<file path="src/rtl/board_plotter.sv">
// board_plotter: reader side of the board RAM. On a start pulse it walks the board
// row by row. For each row it fetches one COLS-bit word and draws every cell as a
// CELL x CELL pixel block, writing one pixel to the VGA adapter per cycle.
//
// Ports:
//   clk, reset_n        clock; asynchronous active-low reset
//   start, abort        begin a redraw (IDLE only) / cancel a redraw (no done pulse)
//   row_addr, row_rd    RAM row address (always the current row) and read strobe
//   row_data            RAM read data; column 0 is the MSB
//   x, y, colour, plot  pixel write towards the VGA adapter (zero outside PLOT)
//   busy, done          redraw in progress / one-cycle completion pulse
module board_plotter #(
  parameter int unsigned COLS         = 40,
  parameter int unsigned ROWS         = 30,
  parameter int unsigned CELL         = 4,
  parameter int unsigned RD_LATENCY   = 1,
  parameter logic [2:0]  ALIVE_COLOUR = 3'b010,
  parameter logic [2:0]  DEAD_COLOUR  = 3'b000
) (
  input  logic            clk,
  input  logic            reset_n,
  input  logic            start,
  input  logic            abort,
  output logic [4:0]      row_addr,
  output logic            row_rd,
  input  logic [COLS-1:0] row_data,
  output logic [7:0]      x,
  output logic [6:0]      y,
  output logic [2:0]      colour,
  output logic            plot,
  output logic            busy,
  output logic            done
);

  localparam int unsigned Pix = CELL * CELL;
  localparam int unsigned PW  = (Pix > 1) ? $clog2(Pix) : 1;
  localparam int unsigned CW  = (COLS > 1) ? $clog2(COLS) : 1;
  localparam int unsigned WW  = $clog2(RD_LATENCY + 1);

  typedef enum logic [2:0] {StIdle, StFetch, StWait, StPlot, StDone} state_e;

  state_e          state_q, state_d;
  logic [4:0]      row_q, row_d;
  logic [CW-1:0]   col_q, col_d;
  logic [PW-1:0]   pix_q, pix_d;
  logic [WW-1:0]   wait_q, wait_d;
  // Row word; shifted left once per finished cell so the current cell is always the MSB.
  logic [COLS-1:0] bits_q, bits_d;

  always_ff @(posedge clk or negedge reset_n) begin
    if (!reset_n) begin
      state_q <= StIdle;
      row_q   <= '0;
      col_q   <= '0;
      pix_q   <= '0;
      wait_q  <= '0;
      bits_q  <= '0;
    end else begin
      state_q <= state_d;
      row_q   <= row_d;
      col_q   <= col_d;
      pix_q   <= pix_d;
      wait_q  <= wait_d;
      bits_q  <= bits_d;
    end
  end

  always_comb begin
    state_d  = state_q;
    row_d    = row_q;
    col_d    = col_q;
    pix_d    = pix_q;
    wait_d   = wait_q;
    bits_d   = bits_q;
    row_rd   = 1'b0;
    x        = '0;
    y        = '0;
    colour   = '0;
    plot     = 1'b0;
    done     = 1'b0;
    row_addr = row_q;
    busy     = (state_q != StIdle);

    unique case (state_q)
      StIdle: begin
        if (start) begin
          row_d   = '0;
          col_d   = '0;
          pix_d   = '0;
          wait_d  = '0;
          state_d = StFetch;
        end
      end
      StFetch: begin
        row_rd  = 1'b1;
        wait_d  = '0;
        state_d = StWait;
      end
      StWait: begin
        if (wait_q == WW'(RD_LATENCY - 1)) begin
          bits_d  = row_data;
          col_d   = '0;
          pix_d   = '0;
          state_d = StPlot;
        end else begin
          wait_d = wait_q + WW'(1);
        end
      end
      StPlot: begin
        plot   = 1'b1;
        x      = 8'((32'(col_q) * CELL) + (32'(pix_q) % CELL));
        y      = 7'((32'(row_q) * CELL) + (32'(pix_q) / CELL));
        colour = bits_q[COLS-1] ? ALIVE_COLOUR : DEAD_COLOUR;
        if (pix_q == PW'(Pix - 1)) begin
          pix_d  = '0;
          bits_d = bits_q << 1;
          if (col_q == CW'(COLS - 1)) begin
            col_d = '0;
            if (row_q == 5'(ROWS - 1)) begin
              state_d = StDone;
            end else begin
              row_d   = row_q + 5'd1;
              state_d = StFetch;
            end
          end else begin
            col_d = col_q + CW'(1);
          end
        end else begin
          pix_d = pix_q + PW'(1);
        end
      end
      StDone: begin
        done    = 1'b1;
        state_d = StIdle;
      end
      default: state_d = StIdle;
    endcase

    // abort beats start in IDLE and cancels any redraw in progress without a done pulse.
    if (abort) begin
      state_d = StIdle;
      row_d   = '0;
      col_d   = '0;
      pix_d   = '0;
      wait_d  = '0;
    end
  end

endmodule
</file>
<file path="config.mk">
export PLATFORM = asap7
export DESIGN_NAME = board_plotter
export DESIGN_NICKNAME = d
export VERILOG_FILES = /design/src/rtl/board_plotter.sv
export SDC_FILE = /design/constraint.sdc
export NUM_CORES = 1
export LEC_CHECK = 0
export BUFFER_PORTS_ARGS = -buffer_cell BUFx2_ASAP7_75t_R
export CORE_MARGIN = 1
export CORE_UTILIZATION = 46
export CORNER = TC
export CTS_CLUSTER_SIZE = 16
export DETAILED_ROUTE_END_ITERATION = 16
export PLACE_DENSITY = 0.75
export SLEW_MARGIN = 20
export SYNTH_ARGS = -nofsm -noshare
export SYNTH_HDL_FRONTEND = slang
export SYNTH_SLANG_ARGS = --single-unit
</file>
<file path="constraint.sdc">
# times in ps, capacitances in fF
create_clock -name clk -period 580 [get_ports clk]
set_input_delay 29 -clock clk [delete_from_list [all_inputs] [get_ports clk]]
set_output_delay 29 -clock clk [all_outputs]
set_load 2 [all_outputs]
</file>
======== Word-level counts from Yosys, hierarchy flattened ========
Cells that the tools add are included.
word-level totals
  register bits ........................... 59
  input port bits ......................... 44
  output and inout bits ................... 27
operators by class
  add/subtract/negate cells ............... 6
  eq/ne operators ......................... 14
  muxes and demuxes ....................... 38
  reductions and logical operators ........ 12
operator list
  kind                                                             count
  40-bit 2-to-1 mux                                                2
  40-bit case mux with 2 select lines                              1
  6-bit 2-to-1 mux                                                 5
  5-bit 2-to-1 mux                                                 5
  3-bit 2-to-1 mux                                                 6
  6-bit case mux with 3 select lines                               1
  4-bit 2-to-1 mux                                                 4
  3-bit inequality test, second input constant                     5
  3-bit case mux with 4 select lines                               1
  4-bit case mux with 3 select lines                               1
  5-bit case mux with 2 select lines                               1
  8-bit by 2-bit adder with 8-bit output                           1
  8-bit 2-to-1 mux                                                 1
  4-bit AND reduction                                              2
  4-bit nonzero test                                               2
  7-bit by 2-bit adder with 7-bit output                           1
  7-bit 2-to-1 mux                                                 1
  6-bit by 1-bit adder with 6-bit output, second input constant    1
  3-bit by 2-bit == test with 1-bit output, second input constant  2
  6-bit == test, second input constant                             1
  1-bit 2-to-1 mux                                                 6
  3-bit AND reduction                                              2
  3-bit nonzero test                                               2
  5-bit by 1-bit adder with 5-bit output, second input constant    1
  other kinds (13)                                                 15

======== Depth between registers and ports, before layout ========
Gate-level depths: netlist of the first run.
  depth in word-level cells ............... 6
  mapped depth ............................ 8

======== Worst setup path before layout of the first run ========
Ideal clock, no wire load.
  kind .................................... flip-flop to flip-flop
  start ................................... register pix_q[0]
  end ..................................... register row_q[0] (netlist: row_addr[0])
  arrival time ............................ 260.7 ps
  setup slack ............................. 300.4 ps
  cell stages (with the launch flop) ...... 7
  period minus slack after synthesis ...... 279.6 ps
  cell sequence ........................... DFFASRHQNx1 BUFx6f OR4x1 OR5x1 NOR2x1 AND4x1 AO21x2
between the ends
  cells in the longest elaborated chain, start to end .. 3
ends and longest elaborated chain
  element                          RTL line  text
  start: declaration               45        logic [PW-1:0] pix_q, pix_d;
  start signal: assignment         62        pix_q <= pix_d;
  4-bit == test                    114       if (pix_q == PW'(Pix - 1)) begin
  3-bit inequality test (no line)  n/a
  5-bit AND reduction (no line)    n/a
  end signal: assignment           60        row_q <= row_d;
  end: declaration                 43        logic [4:0] row_q, row_d;
No other way between the ends.
A chain may end at the register's enable or synchronous reset.

======== Final worst setup path of the first run ========
  start ................................... register state_q[0]
  end ..................................... output colour[1]
between the ends
  cells in the longest elaborated chain, start to end .. 2
ends and longest elaborated chain
  element                                   RTL line  text
  start: declaration                        42        state_e state_q, state_d;
  start signal: assignment                  52        state_q <= StIdle;
  start signal: assignment                  59        state_q <= state_d;
  3-bit by 2-bit == test with 1-bit output  84        unique case (state_q)
  2-bit 2-to-1 mux                          84
  end: declaration                          29        output logic [2:0] colour,
No other way between the ends.

==> reports/qor.csv, run 1 <==
stage;metric;value;unit
placed_design;cell area after placement;55.5;sq um
floorplan;Initial Util;47.2;%
floorplan;total die area;149;sq um
min_path;worst hold path class;primary input to async pin;
layout;Register Area;22.0;sq um
detailed_routing;Vias/cell;6.83;
logic_synthesis;top cell type's share of synthesized area;45.9;%
critical_path;worst setup path endpoint;colour[1];
clocking;H-tree depth;3;
critical_path;crit path from;state_q[0];
critical_path;worst r2r src;state_q[0];
logic_synthesis;sequential share of the synthesized area;45.9;%
detailed_routing;DRC viols;0;
global_routing;total track usage;7.77;%
pwr;PD cells;5190;mW/mm^2
detailed_routing;first-pass iteration count of the detailed router;4;
global_routing;total congestion overflow;0;
floorplan;chip width;12.2;um
floorplan;Die Height;12.2;um
critical_path;R2R depth;6;
logic_synthesis;synthesis-stage register bit count;58;
detailed_routing;total number of vias;3661;
logic_synthesis;count leader, synth;DFFASRHQNx1;
placed_design;IO Port Bufs;68;
layout;Final Cell Area;58.6;sq um
sta;Min Hold Slack;-1.10;ps
layout;Area Overhead vs Synth;22.4;%
logic_synthesis;synth cell count leaders;DFFASRHQNx1 (58), NAND2x1 (49), AOI21x1 (42), OA211x2 (42), BUFx2 (21);
sta;Final Slew Violations;0;
clocking;Clk Latency, worst-skew pair;62;ps
logic_synthesis;area of the mapped netlist;47.9;sq um
logic_synthesis;Async S/R FF share, synth;100;%
layout;Multi-input gate area;22.6;sq um
global_routing;largest net degree at the start of global routing;59;
pwr;maximum VDD drop;2120;uV
floorplan;I/O Pins;71;
sta;Period minus WS final;471;ps
clocking;Setup Fix Bufs, Post-CTS;0;
logic_synthesis;Synth Area per Inst;0.147;sq um
detailed_routing;wl on M2;329;um
sta;TNS Setup;0;ps
placed_design;routability cong.;0.508;
outcome;status;finished, violations left;
detailed_routing;ANT nets after route;0;
placed_design;post-DP HPWL;640;um
layout;share of layout cells above drive strength 1;35.7;%
critical_path;WP data required;551;ps
logic_synthesis;top_reg_cell synth;DFFASRHQNx1;
global_routing;vias in the first global route;3315;
critical_path;CP Capture Type;output port;
clocking;Num CTS Buffers;9;
layout;Ant. Diodes;0;
sta;Slew headroom;41.9;%
sta;Clock Skews;5.09;ps
sta;fin crit share;81.2;%
floorplan;CORE AREA;101;sq um
logic_synthesis;Synth Instances;326;
pwr;P_leak;40.9;nW
logic_synthesis;synth top area cells;DFFASRHQNx1 (46%), AOI21x1 (10%), OA211x2 (10%);
run;max cap viols;0;
sta;final-report hold violation count;1;
clocking;# clock sinks;58;
sta;unrepaired setup endpoints after global routing;false;
critical_path;r2r setup slk;156;ps
sta;endpoints failing setup;0;
critical_path;Worst Setup Start Kind;register;
clocking;CTS Root Cell;BUFx2;
sta;Slew @ Worst Pin;186;ps
logic_synthesis;Ys Warns;1;
detailed_routing;wirelength, routed;934;um
critical_path;worst-path maximum fanout;37;
clocking;maximum clock insertion buffer count;2;
detailed_routing;M3 WL;469;um
detailed_routing;Initial DRC Count;146;
critical_path;critical path class;register to output port;
logic_synthesis;post-synth cell types;32;
sta;Peak Freq;2120;MHz
layout;fill count;548;
outcome;failing checks;hold timing;
layout;nets;501;
logic_synthesis;Yosys top cell by area;DFFASRHQNx1;
global_routing;first-pass GRT wire length;1520;um
critical_path;WP data arrival;442;ps
critical_path;reg2reg end;bits_q[13];
detailed_routing;DR WL/cell;1.74;um
clocking;CTS tree;done;
clocking;Reg clk slew, reported paths;32;ps
detailed_routing;routed wl M4;106;um
floorplan;FP Rows;37;
how the worst min path moves through the flow:
stage,start,end,slack (ps),cells past startpoint
final,reset_n,bits_q[5],-1,2
after global placement,bits_q[27],bits_q[27],56,1
after detailed placement,bits_q[37],bits_q[37],57,1
after floorplan,reset_n,bits_q[0],8,0
after global routing,row_data[32],bits_q[32],0.08,4
after CTS,row_data[18],bits_q[18],1,4
flip-flops by register name, indices dropped and copies added (netlist names):
| signal | flops |
|---|---|
| col_q | 6 |
| bits_q | 40 |
| state_q | 3 |
| pix_q | 4 |
| row_addr | 5 |
area by class of cell:
type / count / area share, %
multi-input combinational: 217 / 38.5
sequential: 58 / 37.5
timing repair buffer: 92 / 11.7
tie: 60 / 4.48
tap: 74 / 3.68
clock buffer: 13 / 2.24
inverter: 19 / 1.44
clock inverter: 3 / 0.398
metrics by stage:
stage	hold slack, ps	worst slack, ps	std cells	total power, mW	utilization [%]
floorplan	7.84	300	384	0.208	-
global placement	56.3	177	499	0.220	54.8
detailed placement	57.0	167	499	0.221	54.8
CTS	1.11	116	517	0.303	56.4
global route	0.0750	96.6	536	0.315	57.8
finish	-1.10	109	536	0.304	57.8
kinds of logic (layout without fill, tap and decap cells):
kind of cell    Yosys count  count (layout)  share of synthesized area [%]
other cells               2              60                          0.183
buf+inv                  49             127                           6.79
compound gates          117             117                           28.5
simple gates            100             100                           18.7
flops                    58              58                           45.9
what timing repair did:
item / 4_1_cts / 5_1_grt
hold buffers: 2 / 19
resized for setup: 0 / 0
hold endpoints to repair: 2 / 60
power by group:
group | leakage [nW] | internal, mW | switching, mW
registers | 10.1 | 0.137 | 0.0212
clock network | 1.79 | 0.0394 | 0.0450
logic | 29.0 | 0.0291 | 0.0326
total | 40.9 | 0.205 | 0.0987
worst max-delay path, stage by stage, from the launching register on:
cell and delay, ps:
DFFASRHQNx1 104, NOR2x1 63, NAND2x1 95, BUFx6f 55
NOR2x1 19, BUFx2 25
layout by cell type (no fill, tap or decap), types with 2 or more instances in the layout:
| cell type | count |
|---|---|
| INVx1 | 18 |
| OR3x1 | 10 |
| BUFx3 | 2 |
| BUFx6f | 2 |
| BUFx10 | 2 |
| INVx3 | 2 |
| AOI21x1 | 42 |
| BUFx2 | 98 |
| AND2x2 | 3 |
| NAND2x1 | 49 |
| AND3x1 | 15 |
| NOR2x1 | 12 |
| OA211x2 | 42 |
| AND4x1 | 5 |
| AO21x1 | 8 |
| TIEHIx1 | 58 |
| DFFASRHQNx1 | 58 |
| AO221x1 | 3 |
| AND5x1 | 2 |
| OR4x1 | 2 |
| OA21x2 | 7 |
| OAI21x1 | 6 |
| AO32x1 | 2 |
| TIELOx1 | 2 |
| OAI22x1 | 2 |
routing by layer:
layer  global-route usage (%)  vias up  share of wire, %
M4                       3.07       46                11
M2                       18.1     1995                35
M5                       2.52        0               3.2
M1                          -     1357                 -
M3                       14.7      263                50
M7                          0        -                 0
M6                          0        0                 0
Power figures use the tool's default switching activity.
==> inputs of run 2 (changes only) <==
- PLACE_DENSITY: 0.75 -> 0.78
- clock period: 580 -> 420 ps (I/O delays scaled with it)
==> reports/qor.csv, run 2 (synthesized netlist as in run 1, its figures left out) <==
stage;metric;value;unit
layout;Area Overhead vs Synth;28.1;%
layout;nets;531;
sta;endpoints failing setup;0;
layout;share of layout cells above drive strength 1;39.6;%
floorplan;FP Rows;37;
layout;fill count;520;
floorplan;I/O Pins;71;
sta;TNS Setup;0;ps
critical_path;worst-path maximum fanout;85;
min_path;worst hold path class;primary input to async pin;
critical_path;crit-path cells;BUFx3 -> NOR2x1 -> NAND2x1 -> BUFx6f -> NOR2x1 -> BUFx2;
detailed_routing;first-pass iteration count of the detailed router;4;
critical_path;CP Capture Type;output port;
floorplan;total die area;149;sq um
critical_path;CP top delay family;buffers and inverters;
critical_path;Worst Setup Start Kind;register;
sta;Period minus WS final;382;ps
critical_path;CP max-delay cell;DFFASRHQNx1;
pwr;P_leak;44.3;nW
sta;Slew @ Worst Pin;165;ps
layout;most common cell after layout, fill and taps aside;BUFx2;
clocking;Clk Latency, worst-skew pair;61;ps
global_routing;first-pass GRT wire length;1630;um
critical_path;CP max stage delay;59;ps
critical_path;r2r setup slk;80;ps
sta;Final Slew Violations;0;
sta;Clock Skews;5.60;ps
clocking;H-tree depth;3;
critical_path;crit-path most repeated cell;NOR2x1;
floorplan;CORE AREA;101;sq um
global_routing;vias in the first global route;3616;
critical_path;critical path class;register to output port;
pwr;PD cells;7130;mW/mm^2
sta;unrepaired setup endpoints after global routing;false;
outcome;status;complete, no violations;
floorplan;Die Height;12.2;um
sta;Peak Freq;2620;MHz
critical_path;WP data required;399;ps
layout;Top reg by flops;bits_q;
critical_path;total stage count of the critical path;6;
clocking;CTS Root Cell;BUFx2;
clocking;maximum clock insertion buffer count;2;
detailed_routing;Vias/cell;6.63;
critical_path;CP Buf/Inv Count;3;
clocking;CTS tree;done;
placed_design;Post-Place Setup Slack;91.2;ps
detailed_routing;wirelength, routed;980;um
sta;Min Hold Slack;5.35;ps
layout;number of flip-flops under the largest register name;40;
placed_design;IO Port Bufs;68;
global_routing;total congestion overflow;0;
placed_design;dpl cells;503;
floorplan;chip width;12.2;um
sta;Slew headroom;48.6;%
clocking;Reg clk slew, reported paths;31;ps
global_routing;total track usage;8.15;%
run;max cap viols;0;
detailed_routing;Initial DRC Count;163;
detailed_routing;total number of vias;3751;
critical_path;reg2reg end;bits_q[26];
layout;fin cells;566;
sta;Setup WS post-layout;38.0;ps
pwr;maximum VDD drop;3240;uV
placed_design;routability cong.;0.521;
layout;most frequent cells in the layout;BUFx2 (123), DFFASRHQNx1 (58), TIEHIx1 (58);
critical_path;R2R depth;7;
clocking;Num CTS Buffers;9;
detailed_routing;DRC viols;0;
clocking;# clock sinks;58;
detailed_routing;DR WL/cell;1.73;um
global_routing;largest net degree at the start of global routing;86;
detailed_routing;ANT nets after route;0;
critical_path;WP data arrival;361;ps
sta;fin crit share;91.0;%
layout;Ant. Diodes;0;
placed_design;post-DP HPWL;659;um
sta;final-report hold violation count;0;
floorplan;Initial Util;47.2;%
critical_path;worst r2r src;state_q[1];
run 2: cell count changes in the layout (fill, tap and decap cells not counted), sizes merged:
cell and change:
BUF +31, INV -1
run 2: report_power, final:
part / total (mW) / internal (mW) / switching (mW)
sequential: 0.217 / 0.189 / 0.0276
combinational: 0.0938 / 0.0453 / 0.0485
clock: 0.128 / 0.0654 / 0.0623
run 2: worst max path at each step:
| stage | from | to | slack (ps) |
|---|---|---|---|
| floorplan | pix_q[0] | row_addr[0] | 140 |
| CTS | state_q[1] | y[0] | 45 |
| global placement | state_q[1] | bits_q[34] | 98 |
| finish | state_q[1] | y[1] | 38 |
| global route | state_q[1] | colour[1] | 22 |
| detailed placement | state_q[1] | bits_q[34] | 91 |
run 2: what timing repair did:
item / 4_1_cts / 5_1_grt
setup buffers: 0 / 0
hold buffers: 42 / 3
hold endpoints to repair: 41 / 16
gates resized for setup: 0 / 0
run 2: area by class of cell:
class | instances | area [sq um] | share of cell area [%]
multi-input combinational | 217 | 22.6 | 36.8
tie | 60 | 2.62 | 4.27
sequential | 58 | 22.0 | 35.8
clock buffer | 14 | 1.55 | 2.52
tap | 74 | 2.16 | 3.51
timing repair buffer | 122 | 9.49 | 15.5
clock inverter | 2 | 0.160 | 0.261
inverter | 19 | 0.846 | 1.38
run 2: worst reg2reg max path, delay by kind of cell (launching register included):
kind	cells	stage delay (ps)
AND/OR/NAND/NOR	3	119
AO/OA/AOI/OAI	2	59
buffers and inverters	2	83
flip-flops	1	59
run 2: through the flow:
stage	power (mW)	util [%]	instance area, sq um
global placement	0.304	55.1	55.9
CTS	0.437	59.8	60.7
global route	0.453	60.5	61.4
floorplan	0.287	-	50.4
detailed placement	0.307	55.1	55.9
finish	0.438	60.5	61.4
run 2: routing by layer:
metal | track usage [%] | vias to the layer above | wire length (um)
M1 | - | 1417 | -
M2 | 18.5 | 2052 | 361
M3 | 16.4 | 240 | 484
M4 | 2.51 | 42 | 102
M5 | 2.60 | 0 | 33
M6 | 0 | 0 | 0
M7 | 0 | - | 0
==> inputs of run 3 (changes only) <==
- ABC_AREA: unset -> 1
- CORE_UTILIZATION: 46 -> 41
- PLACE_DENSITY: 0.78 -> 0.71
==> reports/qor.csv, run 3 <==
stage;metric;value;unit
floorplan;FP Rows;41;
placed_design;Post-Place Setup Slack;90.4;ps
critical_path;crit path from;state_q[1];
run;max cap viols;0;
sta;Period minus WS final;344;ps
detailed_routing;ANT nets after route;0;
detailed_routing;DRC viols;0;
detailed_routing;top sig layer;M5;
critical_path;CP Capture Type;output port;
sta;unrepaired setup endpoints after global routing;false;
clocking;maximum clock insertion buffer count;2;
logic_synthesis;Synth Area per Inst;0.138;sq um
layout;Top reg by flops;bits_q;
logic_synthesis;Synth Instances;386;
critical_path;worst r2r src;state_q[1];
logic_synthesis;top_reg_cell synth;DFFASRHQNx1;
logic_synthesis;Async S/R FF share, synth;100;%
floorplan;total die area;179;sq um
critical_path;WP data arrival;323;ps
logic_synthesis;synthesis-stage register bit count;58;
layout;most frequent cells in the layout;NAND2x1 (95), BUFx2 (81), OA21x2 (78);
critical_path;worst-path maximum fanout;61;
placed_design;IO Port Bufs;68;
clocking;Num CTS Buffers;9;
detailed_routing;routed wl M4;104;um
layout;Final Cell Area;65.5;sq um
critical_path;critical path class;register to output port;
layout;share of layout cells above drive strength 1;39.4;%
detailed_routing;Vias/cell;6.23;
detailed_routing;DR WL/cell;1.64;um
critical_path;worst setup path endpoint;plot;
layout;fin cells;608;
logic_synthesis;synth cell count leaders;NAND2x1 (95), OA21x2 (78), DFFASRHQNx1 (58);
placed_design;routability cong.;0.547;
logic_synthesis;Ys Warns;1;
detailed_routing;total number of vias;3790;
clocking;Reg clk slew, reported paths;21;ps
layout;post-layout util;52.1;%
critical_path;Worst Setup Start Kind;register;
pwr;total chip power;0.807;mW
layout;most common cell after layout, fill and taps aside;NAND2x1;
sta;Clock Skews;3.64;ps
pwr;P_leak;48.1;nW
sta;Setup WS post-layout;75.6;ps
outcome;status;complete, no violations;
sta;Final Slew Violations;0;
logic_synthesis;sequential share of the synthesized area;41.4;%
layout;Area Overhead vs Synth;23.3;%
pwr;PD cells;12300;mW/mm^2
placed_design;post-DP HPWL;735;um
clocking;# clock sinks;58;
sta;Slew headroom;58.9;%
logic_synthesis;post-synth cell types;26;
clocking;CTS Root Cell;BUFx4;
floorplan;Initial Util;42.3;%
global_routing;first-pass GRT wire length;1650;um
layout;number of flip-flops under the largest register name;40;
critical_path;R2R depth;7;
sta;Peak Freq;2900;MHz
global_routing;total congestion overflow;0;
clocking;CTS tree;done;
sta;Min Hold Slack;2.90;ps
logic_synthesis;top cell type's share of synthesized area;41.4;%
min_path;worst hold path class;primary input to register;
logic_synthesis;Yosys top cell by area;DFFASRHQNx1;
global_routing;largest net degree at the start of global routing;62;
clocking;H-tree depth;3;
global_routing;total track usage;7.04;%
floorplan;chip width;13.4;um
global_routing;vias in the first global route;3640;
layout;nets;565;
detailed_routing;M3 WL;456;um
sta;Slew @ Worst Pin;131;ps
floorplan;CORE AREA;126;sq um
sta;final-report hold violation count;0;
detailed_routing;Initial DRC Count;96;
logic_synthesis;count leader, synth;NAND2x1;
layout;fill count;642;
critical_path;r2r setup slk;92;ps
detailed_routing;wl on M2;395;um
sta;fin crit share;82.0;%
detailed_routing;first-pass iteration count of the detailed router;5;
placed_design;dpl cells;579;
pwr;maximum VDD drop;3660;uV
sta;TNS Setup;0;ps
logic_synthesis;synth top area cells;DFFASRHQNx1 (41%), NAND2x1 (16%), OA21x2 (15%);
floorplan;I/O Pins;71;
detailed_routing;wirelength, routed;995;um
clocking;Clk Latency, worst-skew pair;61;ps
layout;Ant. Diodes;0;
critical_path;WP data required;399;ps
placed_design;cell area after placement;62.5;sq um
clocking;Setup Fix Bufs, Post-CTS;0;
logic_synthesis;area of the mapped netlist;53.1;sq um
sta;endpoints failing setup;0;
critical_path;reg2reg end;row_addr[3];
floorplan;Die Height;13.4;um
## run 3: per-layer routing
layer | GRT usage, % | vias to the layer above
M7 | 0 | -
M6 | 0 | 0
M5 | 2.84 | 0
M4 | 2.41 | 38
M3 | 12.9 | 214
M2 | 16.7 | 2070
M1 | - | 1468
## run 3: worst min path at each step
| stage | from | to | slack [ps] | depth (start not counted) |
|---|---|---|---|---|
| floorplan | reset_n | bits_q[0] | -0.2 | 0 |
| detailed placement | reset_n | bits_q[10] | 36 | 1 |
| finish | row_data[10] | bits_q[10] | 3 | 3 |
| global placement | abort | state_q[1] | 43 | 2 |
| CTS | row_data[2] | bits_q[2] | 1 | 3 |
| global route | row_data[2] | bits_q[2] | 0.3 | 3 |
## run 3: cell families (layout without fill, tap and decap cells)
kind of cell / Yosys count / count (layout) / share of synthesized area (%)
AOI/OAI and AO/OA: 112 / 112 / 22.2
xor gates and xnor gates: 5 / 5 / 1.51
buffers and inverters: 51 / 133 / 6.21
DFF: 58 / 58 / 41.4
other: 2 / 60 / 0.165
and+or+nand+nor: 158 / 158 / 28.6
## run 3: power by group
part	switching (mW)	internal [mW]
sequential	0.0570	0.239
combinational	0.196	0.169
clock	0.0609	0.0859
total	0.314	0.493
## run 3: worst max-delay path: stages (launching register included)
cell,delay (ps)
DFFASRHQNx1,98
INVx4,22
NAND2x2,24
NOR2x2,20
BUFx6f,43
BUFx2,42
## run 3: final cells by class
type | instances | area (sq um) | share of cell area, %
multi-input cells | 275 | 27.7 | 42.4
inverters | 27 | 1.34 | 2.05
repair buffers | 90 | 7.33 | 11.2
clock buffers | 14 | 1.88 | 2.87
flip-flops and latches | 58 | 22.0 | 33.6
tie cells | 60 | 2.62 | 4.01
clock inverters | 2 | 0.160 | 0.245
well taps | 82 | 2.39 | 3.65
## run 3: timing repair
item / CTS / global route
resized for setup: 0 / 0
hold buffers: 8 / 5
endpoints found under the hold margin: 17 / 5
